`src/rtl/tdc_pkg.sv`:
```
// Shared types and helpers for the TDC readout stage: state encoding,
// tap-count defaults and the per-sample code/bubble functions.
package tdc_pkg;

    localparam int NTAPS_DEF = 8;
    localparam int MAX_TAPS  = 64;
    localparam int CODE_W    = $clog2(NTAPS_DEF + 1);

    typedef enum logic [1:0] {
        IDLE   = 2'd0,
        SETTLE = 2'd1,
        SAMPLE = 2'd2,
        DONE   = 2'd3
    } tdc_state_e;

    // Number of set taps; callers zero-extend narrower tap vectors.
    function automatic logic [6:0] popcount(input logic [MAX_TAPS-1:0] v);
        logic [6:0] c;
        c = '0;
        for (int i = 0; i < MAX_TAPS; i++) begin
            c = c + {6'd0, v[i]};
        end
        return c;
    endfunction

    // A valid thermometer never has a set tap above a clear one.
    function automatic logic is_thermo(input logic [MAX_TAPS-1:0] v);
        logic ok;
        ok = 1'b1;
        for (int i = 1; i < MAX_TAPS; i++) begin
            if (v[i] && !v[i-1]) begin
                ok = 1'b0;
            end
        end
        return ok;
    endfunction

endpackage

```
`src/rtl/tdc_sync.sv`:
```
// Multi-flop synchronizer for the asynchronous TDC taps; only the last
// stage is visible to the rest of the block.
module tdc_sync #(
    parameter int WIDTH  = 8,
    parameter int STAGES = 2
) (
    input  logic             clk,
    input  logic             rst_n,
    input  logic [WIDTH-1:0] d_i,
    output logic [WIDTH-1:0] q_o
);

    genvar gi;
    generate
        for (gi = 0; gi < STAGES; gi++) begin : g_stage
            logic [WIDTH-1:0] q;
            if (gi == 0) begin : g_in
                always_ff @(posedge clk or negedge rst_n) begin
                    if (!rst_n) begin
                        q <= '0;
                    end else begin
                        q <= d_i;
                    end
                end
            end else begin : g_in
                always_ff @(posedge clk or negedge rst_n) begin
                    if (!rst_n) begin
                        q <= '0;
                    end else begin
                        q <= g_stage[gi-1].q;
                    end
                end
            end
        end
    endgenerate

    assign q_o = g_stage[STAGES-1].q;

endmodule

```
`src/rtl/tdc_readout.sv`:
```
// Readout stage for the vernier TDC: settles, samples the synchronized
// thermometer, accumulates a burst of codes and hands the sum downstream.
module tdc_readout
    import tdc_pkg::*;
#(
    parameter int NTAPS       = NTAPS_DEF,
    parameter int SYNC_STAGES = 2,
    parameter int SETTLE_CYC  = 4,
    parameter int AVG_LOG2    = 4
) (
    input  logic                                   clk,
    input  logic                                   rst_n,
    input  logic [NTAPS-1:0]                       term_in,
    input  logic                                   trig,
    input  logic                                   clear,
    output logic                                   out_valid,
    input  logic                                   out_ready,
    output logic [$clog2(NTAPS+1)+AVG_LOG2-1:0]    out_sum,
    output logic [AVG_LOG2:0]                      out_bubbles,
    output logic                                   overrun
);

    localparam int CW        = $clog2(NTAPS + 1);
    localparam int SUM_W     = CW + AVG_LOG2;
    localparam int BUB_W     = AVG_LOG2 + 1;
    localparam int N_W       = AVG_LOG2 + 1;
    localparam int CNT_W     = (SETTLE_CYC > 1) ? $clog2(SETTLE_CYC) : 1;
    localparam logic [N_W-1:0] BURST_LEN = N_W'(1) << AVG_LOG2;

    logic [NTAPS-1:0] sync_taps;
    logic [CW-1:0]    code;
    logic             bubble;

    tdc_state_e       state_q,   state_d;
    logic [CNT_W-1:0] cnt_q,     cnt_d;
    logic [SUM_W-1:0] acc_sum_q, acc_sum_d;
    logic [BUB_W-1:0] acc_bub_q, acc_bub_d;
    logic [N_W-1:0]   n_q,       n_d;
    logic             ovr_q,     ovr_d;

    tdc_sync #(
        .WIDTH  (NTAPS),
        .STAGES (SYNC_STAGES)
    ) u_sync (
        .clk   (clk),
        .rst_n (rst_n),
        .d_i   (term_in),
        .q_o   (sync_taps)
    );

    assign code   = CW'(popcount(MAX_TAPS'(sync_taps)));
    assign bubble = ~is_thermo(MAX_TAPS'(sync_taps));

    always_ff @(posedge clk or negedge rst_n) begin
        if (!rst_n) begin
            state_q   <= IDLE;
            cnt_q     <= '0;
            acc_sum_q <= '0;
            acc_bub_q <= '0;
            n_q       <= '0;
            ovr_q     <= 1'b0;
        end else begin
            state_q   <= state_d;
            cnt_q     <= cnt_d;
            acc_sum_q <= acc_sum_d;
            acc_bub_q <= acc_bub_d;
            n_q       <= n_d;
            ovr_q     <= ovr_d;
        end
    end

    always_comb begin
        state_d   = state_q;
        cnt_d     = cnt_q;
        acc_sum_d = acc_sum_q;
        acc_bub_d = acc_bub_q;
        n_d       = n_q;
        ovr_d     = ovr_q;

        // A trigger can only start a measurement from IDLE; anything else is lost.
        if (trig && (state_q != IDLE)) begin
            ovr_d = 1'b1;
        end

        case (state_q)
            IDLE: begin
                if (trig) begin
                    state_d = SETTLE;
                    cnt_d   = CNT_W'(SETTLE_CYC - 1);
                end
            end
            SETTLE: begin
                if (cnt_q == '0) begin
                    state_d = SAMPLE;
                end else begin
                    cnt_d = cnt_q - CNT_W'(1);
                end
            end
            SAMPLE: begin
                acc_sum_d = acc_sum_q + SUM_W'(code);
                acc_bub_d = acc_bub_q + BUB_W'(bubble);
                n_d       = n_q + N_W'(1);
                state_d   = (n_d == BURST_LEN) ? DONE : IDLE;
            end
            DONE: begin
                if (out_ready) begin
                    state_d   = IDLE;
                    acc_sum_d = '0;
                    acc_bub_d = '0;
                    n_d       = '0;
                end
            end
            default: begin
                state_d = IDLE;
            end
        endcase

        // clear wins over both a trigger and a completing handshake.
        if (clear) begin
            state_d   = IDLE;
            cnt_d     = '0;
            acc_sum_d = '0;
            acc_bub_d = '0;
            n_d       = '0;
            ovr_d     = 1'b0;
        end
    end

    assign out_valid   = (state_q == DONE);
    assign out_sum     = acc_sum_q;
    assign out_bubbles = acc_bub_q;
    assign overrun     = ovr_q;

endmodule

```
`config.mk`:
```
export PLATFORM = asap7
export DESIGN_NAME = tdc_readout
export DESIGN_NICKNAME = d
export VERILOG_FILES = /design/src/rtl/tdc_pkg.sv /design/src/rtl/tdc_sync.sv /design/src/rtl/tdc_readout.sv
export SDC_FILE = /design/constraint.sdc
export NUM_CORES = 1
export LEC_CHECK = 0
export BUFFER_PORTS_ARGS = -buffer_cell BUFx2_ASAP7_75t_R
export CORE_UTILIZATION = 46
export CORNER = TC
export DETAILED_ROUTE_END_ITERATION = 7
export PLACE_DENSITY = 0.67
export SLEW_MARGIN = 20
export SYNTH_ARGS = -nofsm -noshare
export SYNTH_HDL_FRONTEND = slang
export SYNTH_SLANG_ARGS = --single-unit
```
`constraint.sdc`:
```
# times in ps, capacitances in fF
create_clock -name clk -period 640 [get_ports clk]
set_clock_uncertainty 20 [all_clocks]
set_input_delay 160 -clock clk [delete_from_list [all_inputs] [get_ports clk]]
set_output_delay 160 -clock clk [all_outputs]
set_load 2 [all_outputs]
```
==> impl_metrics.yaml, run 1 <==
flow_run:
  drv_cap: 0
global_routing:
  grt_pass1_wl_um: 802
  grt_max_degree: 40
  grt-ovfl-total: 0
  grt_pass1_vias: 1835
  grt_usage_pct: 6.129
setup_path:
  critPathTopFamily: "adder cells"
  crit_path_max_incr_delay_ps: 103
  crit_path_top_delay_cell: "FAx1"
  path_cells: "FAx1 > FAx1 > FAx1 > BUFx3 > INVx2 > AOI211x1 > AND4x1 > AOI211x1 > AO31x2 > OR3x1 > AND3x2"
  cp-start-kind: "register"
  critPathBufInv: 2
  cp-end-kind: "register"
  path_common_cell: "FAx1"
  cp.arrival_ps: 601
  critical_path_class: "reg2reg"
  cp_data_required_time_ps: 657
  cp_max_fo: 7
drt:
  first_iter_violations: 54
  vias: 2000
  postRouteWirelength_um: 474
  vias_per_cell: 6.006
  drt-pass1-iter-count: 2
  wl_per_cell_um: 1.423
  ant_nets: 0
  drc: 0
timing:
  grt_setup_unrepaired: "false"
  fin_crit_ps: 583.7
  maxSlewHeadroom_pct: 46.56
  timing.final.crit_share_pct: 91.21
  hold_violations: 0
  fin_ws_ps: 56.26
  fmax_mhz: 1713
  worst_pin_slew_ps: 171.0
  setup_violations: 0
  final_max_slew_viol_count: 0
  finalSetupTns_ps: 0
placement:
  portBuffers: 27
  dp_hpwl_um: 355.1
  gp_congestion: 0.5187
  pre_cts_ws_ps: 10.59
  place_area_um2: 35.71
clock_network:
  path_clk_slew_ps: 36
  clockBufferDepth: 2
  cts_buffers: 5
  cts_max_level: 2
  insertion_delay_ps: 55
  cts_tree: "built"
  clockRootBuffer: "BUFx2"
  cts_resized: 0
  cts_sinks: 39
power:
  seqPwrFrac_pct: 40.2
  p_clk_share_pct: 28.7
  total_power_w: 0.0001546
  p_int_w: 0.00009976
  p_sw_share_pct: 35.47
  leakage_nw: 24.03
  power_frac_comb_pct: 31.2
  switchingPower_w: 0.00005485
  power_density_mw_per_mm2: 4204
  ir_drop_uv: 1037
min_path:
  holdCritPathClass: "reg2reg"
floorplanning:
  die_width_um: 10.20
  start_util_pct: 46.78
  fp-row-count: 30
  ios: 28
  die_area_um2: 103.9
  coreArea_um2: 66.05
  die_h_um: 10.20
yosys:
  syn_area_um2: 30.90
  yosysMostFrequentCell: "DFFASRHQNx1"
  ys_top_cells_by_count: "39 x DFFASRHQNx1, 32 x INVx1, 15 x AO21x1"
  synth_top_cell_by_area: "DFFASRHQNx1"
  synth_cell_type_count: 36
  synthFlopType: "DFFASRHQNx1"
  seq_area_frac_synth_pct: 47.85
  synth_cells: 204
  ys_warn_count: 1
  synth.top_cell.area_share_pct: 47.85
  syn-mean-instance-area_um2: 0.1514
  ys_async_sr_fraction_pct: 100.0
  synth.area.top_cells: "DFFASRHQNx1 48%, INVx1 4.5%, AO21x1 4.2%"
  ys_ff_latch: 39
outcome:
  status: "complete, no violations"
layout:
  fin_area_um2: 36.79
  antenna_cells: 0
  layout-drive-gt1-share_pct: 27.84
  final_nets: 288
  syn_to_final_growth_pct: 19.07
==> power by group through the flow <==
stage                     clock network (W)  registers (W)   logic, W
final                             0.0000443      0.0000621  0.0000482
after global routing              0.0000472      0.0000625  0.0000508
after detailed placement                  0      0.0000639  0.0000469
after floorplan                           0      0.0000618  0.0000412
after global placement                    0      0.0000638  0.0000467
after CTS                         0.0000455      0.0000621  0.0000470
==> cell families (layout without fill, tap and decap cells) <==
logic type      Yosys count  count (layout)  share of synthesized area [%]
flops                    39              39                          47.85
xor+xnor                 11              11                          5.805
other cells               1              39                         0.1416
buf+inv                  43              74                          7.126
simple gates             49              49                          14.72
compound gates           57              57                          21.94
fa+ha+maj                 4               4                          2.407
==> metrics by stage <==
step | hold slack (ps) | cells | utilization (%)
finish | 20.67 | 333 | 55.70
global route | 21.21 | 333 | 55.70
CTS | 20.11 | 330 | 55.30
detailed placement | 27.14 | 322 | 54.06
global placement | 26.68 | 322 | 54.06
floorplan | 26.63 | 242 | -
==> final timing paths <==
path                                   startpoint             end  slack [ps]  depth (start not counted)
setup / recovery                    u_sync.q_o[2]      out_sum[7]          56                         11
hold / removal             u_sync.g_stage[0].q[6]   u_sync.q_o[6]          21                          1
setup reg to reg                    u_sync.q_o[2]      out_sum[7]          56                         11
hold reg to reg            u_sync.g_stage[0].q[6]   u_sync.q_o[6]          21                          1
max in group asynchronous                   rst_n   u_sync.q_o[7]         449                          1
min in group asynchronous                   rst_n  out_bubbles[4]         109                          1
==> per-layer routing <==
metal	up-vias	wire length [um]	track usage, %
M1	768	-	-
M2	1125	170	12.96
M3	91	248	12.66
M4	16	41	2.540
M5	0	13	1.805
M6	0	0	0
M7	-	0	0
==> timing repair <==
action,CTS,global route
setup endpoints to repair,0,4
setup buffers,0,3
hold buffers,0,0
==> state kept, by name, indices dropped and copies added (netlist names) <==
register	flops
cnt_q	2
n_q	5
out_bubbles	5
out_sum	8
overrun	1
state_q	2
u_sync.g_stage.q	8
u_sync.q_o	8
==> layout by cell type, fill, tap and decap left out, types with 3 or more instances in the layout <==
cell and n:
AND2x2 6, AND3x1 13, AO21x1 15, AO22x1 3, AOI21x1 7, AOI22x1 3, BUFx2 32, BUFx3 3
DFFASRHQNx1 39, FAx1 3, INVx1 32, INVx2 4, NAND2x1 7, NOR2x1 4, OA211x2 5, OA21x2 6
OAI21x1 10, OR3x1 10, OR4x1 3, TIEHIx1 39, XNOR2x2 7
==> worst register-to-register path, delay by kind of cell, from the launching register on <==
family                   cells  stage delay [ps]
AO/OA/AOI/OAI                3               95
adder cells (fa/ha/maj)      3              249
buffers and inverters        2               44
AND/OR/NAND/NOR              3               81
flip-flops                   1               79
==> area by class of cell <==
type / count / area [um2]
Clock buffer: 7 / 0.7436
Inverter: 36 / 1.633
Sequential cell: 39 / 14.78
Fill cell: 374 / 29.26
Multi-Input combinational cell: 121 / 13.87
Tie cell: 39 / 1.706
Timing Repair Buffer: 30 / 2.231
Clock inverter: 1 / 0.07290
Tap cell: 60 / 1.750
Note: power is estimated with default switching activity, not from simulation.
==> inputs of run 2 (changes only) <==
Settings changed: CELL_PAD_IN_SITES_DETAIL_PLACEMENT from default to 0, CELL_PAD_IN_SITES_GLOBAL_PLACEMENT from default to 1, GPL_TIMING_DRIVEN from default to 0, PLACE_DENSITY 0.67 to default, PLACE_DENSITY_LB_ADDON from default to 0.1.
==> run 2 against run 1 <==
  * Utilization up 0.24 points
  * Via count down 1.8%
  * Sequential share of layout area down 0.17 points
  * Worst hold slack worse by 0.52 ps
  * Highest routed layer unchanged
==> impl_metrics.yaml, run 2 (synthesis gave the netlist of run 1 again) <==
timing:
  holdWs_ps: 20.15
  final_max_slew_viol_count: 0
  fmax_mhz: 1679
  grt_setup_unrepaired: "false"
  setup_violations: 0
  worst_pin_slew_ps: 172.4
  maxSlewHeadroom_pct: 46.14
  hold_violations: 0
  timing.final.crit_share_pct: 93.06
  fin_crit_ps: 595.6
  finalSetupTns_ps: 0
setup_path:
  crit_path_top_delay_cell: "FAx1"
  crit-reg2reg-capture: "out_sum[7]"
  r2r_start: "u_sync.q_o[0]"
  path_cells: "FAx1 > FAx1 > FAx1 > INVx2 > AOI211x1 > AND4x1 > AOI211x1 > AO31x2 > OR3x1 > AND3x2"
  crit_path_max_incr_delay_ps: 104
  critical_path_class: "reg2reg"
  cp-start-kind: "register"
  worstRegToRegCells: 10
  path_common_cell: "FAx1"
  regToRegSetupSlack_ps: 44
  cp.arrival_ps: 614
  cp_data_required_time_ps: 658
  cp_max_fo: 7
  cp-end-kind: "register"
floorplanning:
  die_h_um: 10.20
  fp-row-count: 30
  ios: 28
  die_width_um: 10.20
  die_area_um2: 103.9
  start_util_pct: 46.78
  coreArea_um2: 66.05
layout:
  multiInputGateArea_um2: 13.87
  layout.area.seq_um2: 14.78
  final_nets: 291
  n_fill_cell: 386
  syn_to_final_growth_pct: 19.58
  final_cell_mix: "39 x DFFASRHQNx1, 39 x TIEHIx1, 36 x BUFx2, 32 x INVx1, 15 x AO21x1"
  antenna_cells: 0
  layout-drive-gt1-share_pct: 28.62
clock_network:
  cts_tree: "built"
  cts_resized: 0
  insertion_delay_ps: 54
  cts_max_level: 2
  postCtsSetupBuffers: 0
  path_clk_slew_ps: 38
  clockBufferDepth: 2
  cts_buffers: 5
  postCtsHoldBufs: 0
  cts_sinks: 39
  clockRootBuffer: "BUFx2"
drt:
  ant_nets: 0
  wl_per_cell_um: 1.440
  vias_per_cell: 5.845
  drc: 0
  vias: 1964
  drt-pass1-iter-count: 3
  first_iter_violations: 48
  postRouteWirelength_um: 484
global_routing:
  grt_pass1_vias: 1869
  use_m4_pct: 2.621
  use_m2_pct: 14.03
  grt_pass1_wl_um: 845
  grtUsagem3_pct: 13.10
  busiest_layer: "M2"
  grt_max_degree: 40
  grt-ovfl-total: 0
  grt_usage_pct: 6.435
min_path:
  hold_path_end: "u_sync.q_o[0]"
  hold_depth: 1
  holdCritPathClass: "reg2reg"
  hold_start: "u_sync.g_stage[0].q[0]"
flow_run:
  drv_cap: 0
placement:
  portBuffers: 26
  dp_hpwl_um: 368.7
  gp_congestion: 0.5441
outcome:
  status: "complete, no violations"
power:
  leakage_nw: 24.39
  power_density_mw_per_mm2: 4105
  ir_drop_uv: 999.2
run 2: layout make-up:
cell class / instances / area share (%)
tap: 60 / 4.736
tie: 39 / 4.617
sequential: 39 / 40.02
timing repair buffer: 26 / 5.130
clock inverter: 2 / 0.4736
multi-input combinational: 121 / 37.53
buffer: 7 / 1.539
clock buffer: 6 / 1.539
inverter: 36 / 4.420
run 2: metal layers:
layer / up-vias / wire (um)
M7: - / 0
M6: 0 / 0
M5: 0 / 11
M4: 12 / 38
M3: 81 / 247
M2: 1097 / 188
M1: 774 / -
run 2: worst max path at each step:
stage,from,endpoint,slack (ps),cells past startpoint
final,u_sync.q_o[0],out_sum[7],44,10
after global routing,u_sync.q_o[2],out_sum[7],12,10
after CTS,u_sync.q_o[2],out_sum[4],37,10
after detailed placement,u_sync.q_o[2],out_sum[7],45,10
after global placement,u_sync.q_o[0],out_sum[4],49,10
after floorplan,u_sync.q_o[0],out_sum[4],97,10
run 2: critical path, delay by kind of cell (launching register included):
family	cells	cell delay [ps]
flip-flops	1	79
AO/OA/AOI/OAI	3	104
buffers and inverters	1	23
AND/OR/NAND/NOR	3	82
adder cells (fa/ha/maj)	3	269
run 2: power breakdown:
part	leakage, nW	switching [W]	total (W)	internal (W)
Clock	0.853	0.0000254	0.0000416	0.0000162
Combinational	17.3	0.0000262	0.0000496	0.0000234
Sequential	6.27	0.00000477	0.0000605	0.0000557
run 2: stage by stage:
step	std cells	total power [W]	utilization [%]	instance area [um2]	setup slack, ps
2_1_floorplan	242	0.0001030	-	32.56	97.41
3_3_place_gp	328	0.0001118	54.81	36.20	49.23
3_5_place_dp	328	0.0001122	54.81	36.20	45.37
4_1_cts	336	0.0001528	55.94	36.95	37.30
5_1_grt	336	0.0001578	55.94	36.95	12.27
6_report	336	0.0001517	55.94	36.95	44.42
==> inputs of run 3 (changes only) <==
Settings changed: ABC_AREA from default to 1.
==> run 3 against run 2 <==
  * Utilization is 0.092 points higher
  * Critical path type unchanged
  * Register-to-register slack better by 72 ps
  * Sequential share of layout area is 0.33 points lower
  * Largest power group is now combinational cells
  * Clock power is 14% lower
  * Sequential cell count stayed put
  * Cell count is 4.8% higher
  * Total power is 56% higher
  * Combinational power is 140% higher
  * Global-route usage is 0.79 points lower
  * Final area is 0.83% higher
==> impl_metrics.yaml, run 3 <==
outcome:
  status: "complete, no violations"
power:
  p_clk_share_pct: 15.0
  leakage_nw: 23.85
  seqPwrFrac_pct: 35.1
  total_power_w: 0.0002370
  p_sw_share_pct: 43.85
  switchingPower_w: 0.0001039
  ir_drop_uv: 1301
  power_density_mw_per_mm2: 6362
  power_frac_comb_pct: 49.8
  p_int_w: 0.0001330
setup_path:
  cp.arrival_ps: 541
  crit_start: "u_sync.q_o[2]"
  r2r_start: "u_sync.q_o[2]"
  critical_path_class: "reg2reg"
  cp-end-kind: "register"
  cp_data_required_time_ps: 658
  crit-reg2reg-capture: "out_sum[5]"
  crit_path_end: "out_sum[5]"
  cp-start-kind: "register"
  regToRegSetupSlack_ps: 117
  worstRegToRegCells: 10
  cp_max_fo: 4
timing:
  setup_violations: 0
  fin_crit_ps: 523.2
  finalSetupTns_ps: 0
  fmax_mhz: 1911
  hold_violations: 0
  timing.final.crit_share_pct: 81.75
  worst_pin_slew_ps: 167.2
  final_max_slew_viol_count: 0
  grt_setup_unrepaired: "false"
  maxSlewHeadroom_pct: 47.76
floorplanning:
  die_area_um2: 105.0
  die_h_um: 10.25
  die_width_um: 10.25
  start_util_pct: 47.04
  coreArea_um2: 66.48
  fp-row-count: 30
  ios: 28
drt:
  vias_per_cell: 5.486
  postRouteWirelength_um: 438
  ant_nets: 0
  drt-pass1-iter-count: 3
  vias: 1931
  wl_per_cell_um: 1.244
  first_iter_violations: 38
  drc: 0
layout:
  antenna_cells: 0
  final_nets: 307
  final_cells: 352
  utilization_pct: 56.03
  final_cell_mix: "43 x INVx1, 39 x DFFASRHQNx1, 39 x TIEHIx1, 33 x BUFx2, 23 x NAND2x1"
  layout-drive-gt1-share_pct: 23.29
  syn_to_final_growth_pct: 19.11
  mostFrequentLayoutCell: "INVx1"
yosys:
  yosysMostFrequentCell: "INVx1"
  synth_cells: 219
  seq_area_frac_synth_pct: 47.27
  ys_ff_latch: 39
  synthFlopType: "DFFASRHQNx1"
  syn_area_um2: 31.27
  synth_top_cell_by_area: "DFFASRHQNx1"
  ys_async_sr_fraction_pct: 100.0
  ys_warn_count: 1
  syn-mean-instance-area_um2: 0.1428
  synth_cell_type_count: 33
  synth.area.top_cells: "DFFASRHQNx1 47%, NAND2x1 6.4%, INVx1 6.0%"
  synth.top_cell.area_share_pct: 47.27
  ys_top_cells_by_count: "43 x INVx1, 39 x DFFASRHQNx1, 23 x NAND2x1"
global_routing:
  grt_usage_pct: 5.644
  grt-ovfl-total: 0
  grt_max_degree: 40
  grt_pass1_vias: 1787
  grt_pass1_wl_um: 750
clock_network:
  insertion_delay_ps: 54
  postCtsSetupBuffers: 0
  postCtsHoldBufs: 0
  clockBufferDepth: 2
  cts_max_level: 2
  cts_tree: "built"
  cts_buffers: 5
  path_clk_slew_ps: 40
  clockRootBuffer: "BUFx2"
  cts_resized: 0
  cts_sinks: 39
placement:
  dp_hpwl_um: 340.2
  gp_congestion: 0.5171
  portBuffers: 27
  dpl.cell_count: 344
flow_run:
  drv_cap: 0
min_path:
  holdCritPathClass: "reg2reg"
[run 3: cell types whose count changed after synthesis, moves of 4 or more]
cell | previous run | this run
NOR2x1 | 4 | 18
NAND2x1 | 7 | 23
OR3x1 | 10 | 5
XNOR2x2 | 7 | 1
BUFx2 | 5 | 1
AO21x1 | 15 | 11
AO32x1 | 0 | 4
INVx1 | 32 | 43
OA211x2 | 5 | 0
AND3x1 | 13 | 9
[run 3: worst min-delay path by stage]
stage,startpoint,endpoint,cells after the start,slack [ps]
3_3_place_gp,u_sync.g_stage[0].q[4],u_sync.q_o[4],1,27
6_report,u_sync.g_stage[0].q[6],u_sync.q_o[6],1,18
4_1_cts,u_sync.g_stage[0].q[2],u_sync.q_o[2],1,20
2_1_floorplan,u_sync.g_stage[0].q[0],u_sync.q_o[0],1,27
5_1_grt,u_sync.g_stage[0].q[3],u_sync.q_o[3],1,21
3_5_place_dp,u_sync.g_stage[0].q[5],u_sync.q_o[5],1,27
[run 3: kinds of logic (layout without fill, tap and decap cells)]
| family | count (synthesis) | in the layout | synth area share (%) |
|---|---|---|---|
| xor gates and xnor gates | 7 | 7 | 3.683 |
| other | 1 | 39 | 0.1399 |
| and+or+nand+nor | 74 | 74 | 22.38 |
| AOI/OAI and AO/OA | 42 | 42 | 15.20 |
| buffers and inverters | 52 | 87 | 8.951 |
| adders and majority gates | 4 | 4 | 2.378 |
| DFF | 39 | 39 | 47.27 |
[run 3: cell type report]
cell class / count / area (um2)
tap: 60 / 1.750
timing repair buffer: 27 / 1.968
fill: 398 / 29.23
clock inverter: 3 / 0.2333
inverter: 48 / 2.260
buffer: 4 / 0.5395
tie: 39 / 1.706
multi-input combinational: 127 / 13.65
sequential: 39 / 14.78
clock buffer: 5 / 0.3645
[run 3: power groups by stage]
| stage | logic, W | registers (W) | clock network (W) |
|---|---|---|---|
| global route | 0.000125 | 0.0000841 | 0.0000385 |
| finish | 0.000118 | 0.0000832 | 0.0000356 |
| global placement | 0.000119 | 0.0000852 | 0 |
| detailed placement | 0.000119 | 0.0000851 | 0 |
| CTS | 0.000119 | 0.0000833 | 0.0000364 |
| floorplan | 0.000103 | 0.0000838 | 0 |
[run 3: routing by layer]
metal | global-route usage (%) | wire length [um] | vias up
M5 | 1.710 | 14 | 0
M7 | 0 | 0 | -
M3 | 11.16 | 214 | 66
M6 | 0 | 0 | 0
M2 | 12.46 | 181 | 1075
M1 | - | - | 774
M4 | 2.284 | 28 | 16
[run 3: per-stage QoR]
step	worst slack [ps]	instance area (um2)	hold slack, ps
floorplan	161.1	32.94	26.63
global placement	127.6	36.65	26.71
detailed placement	125.8	36.65	26.91
CTS	118.2	37.25	19.74
global route	93.92	37.25	20.84
finish	116.8	37.25	18.14
[run 3: critical path: stages (launching register included)]
cell and delay, ps:
DFFASRHQNx1 80, FAx1 66, FAx1 87, FAx1 88, INVx1 19, MAJx2 32, OAI21x1 16, AOI21x1 33
NOR2x2 22, XOR2x2 34, NOR2x2 10
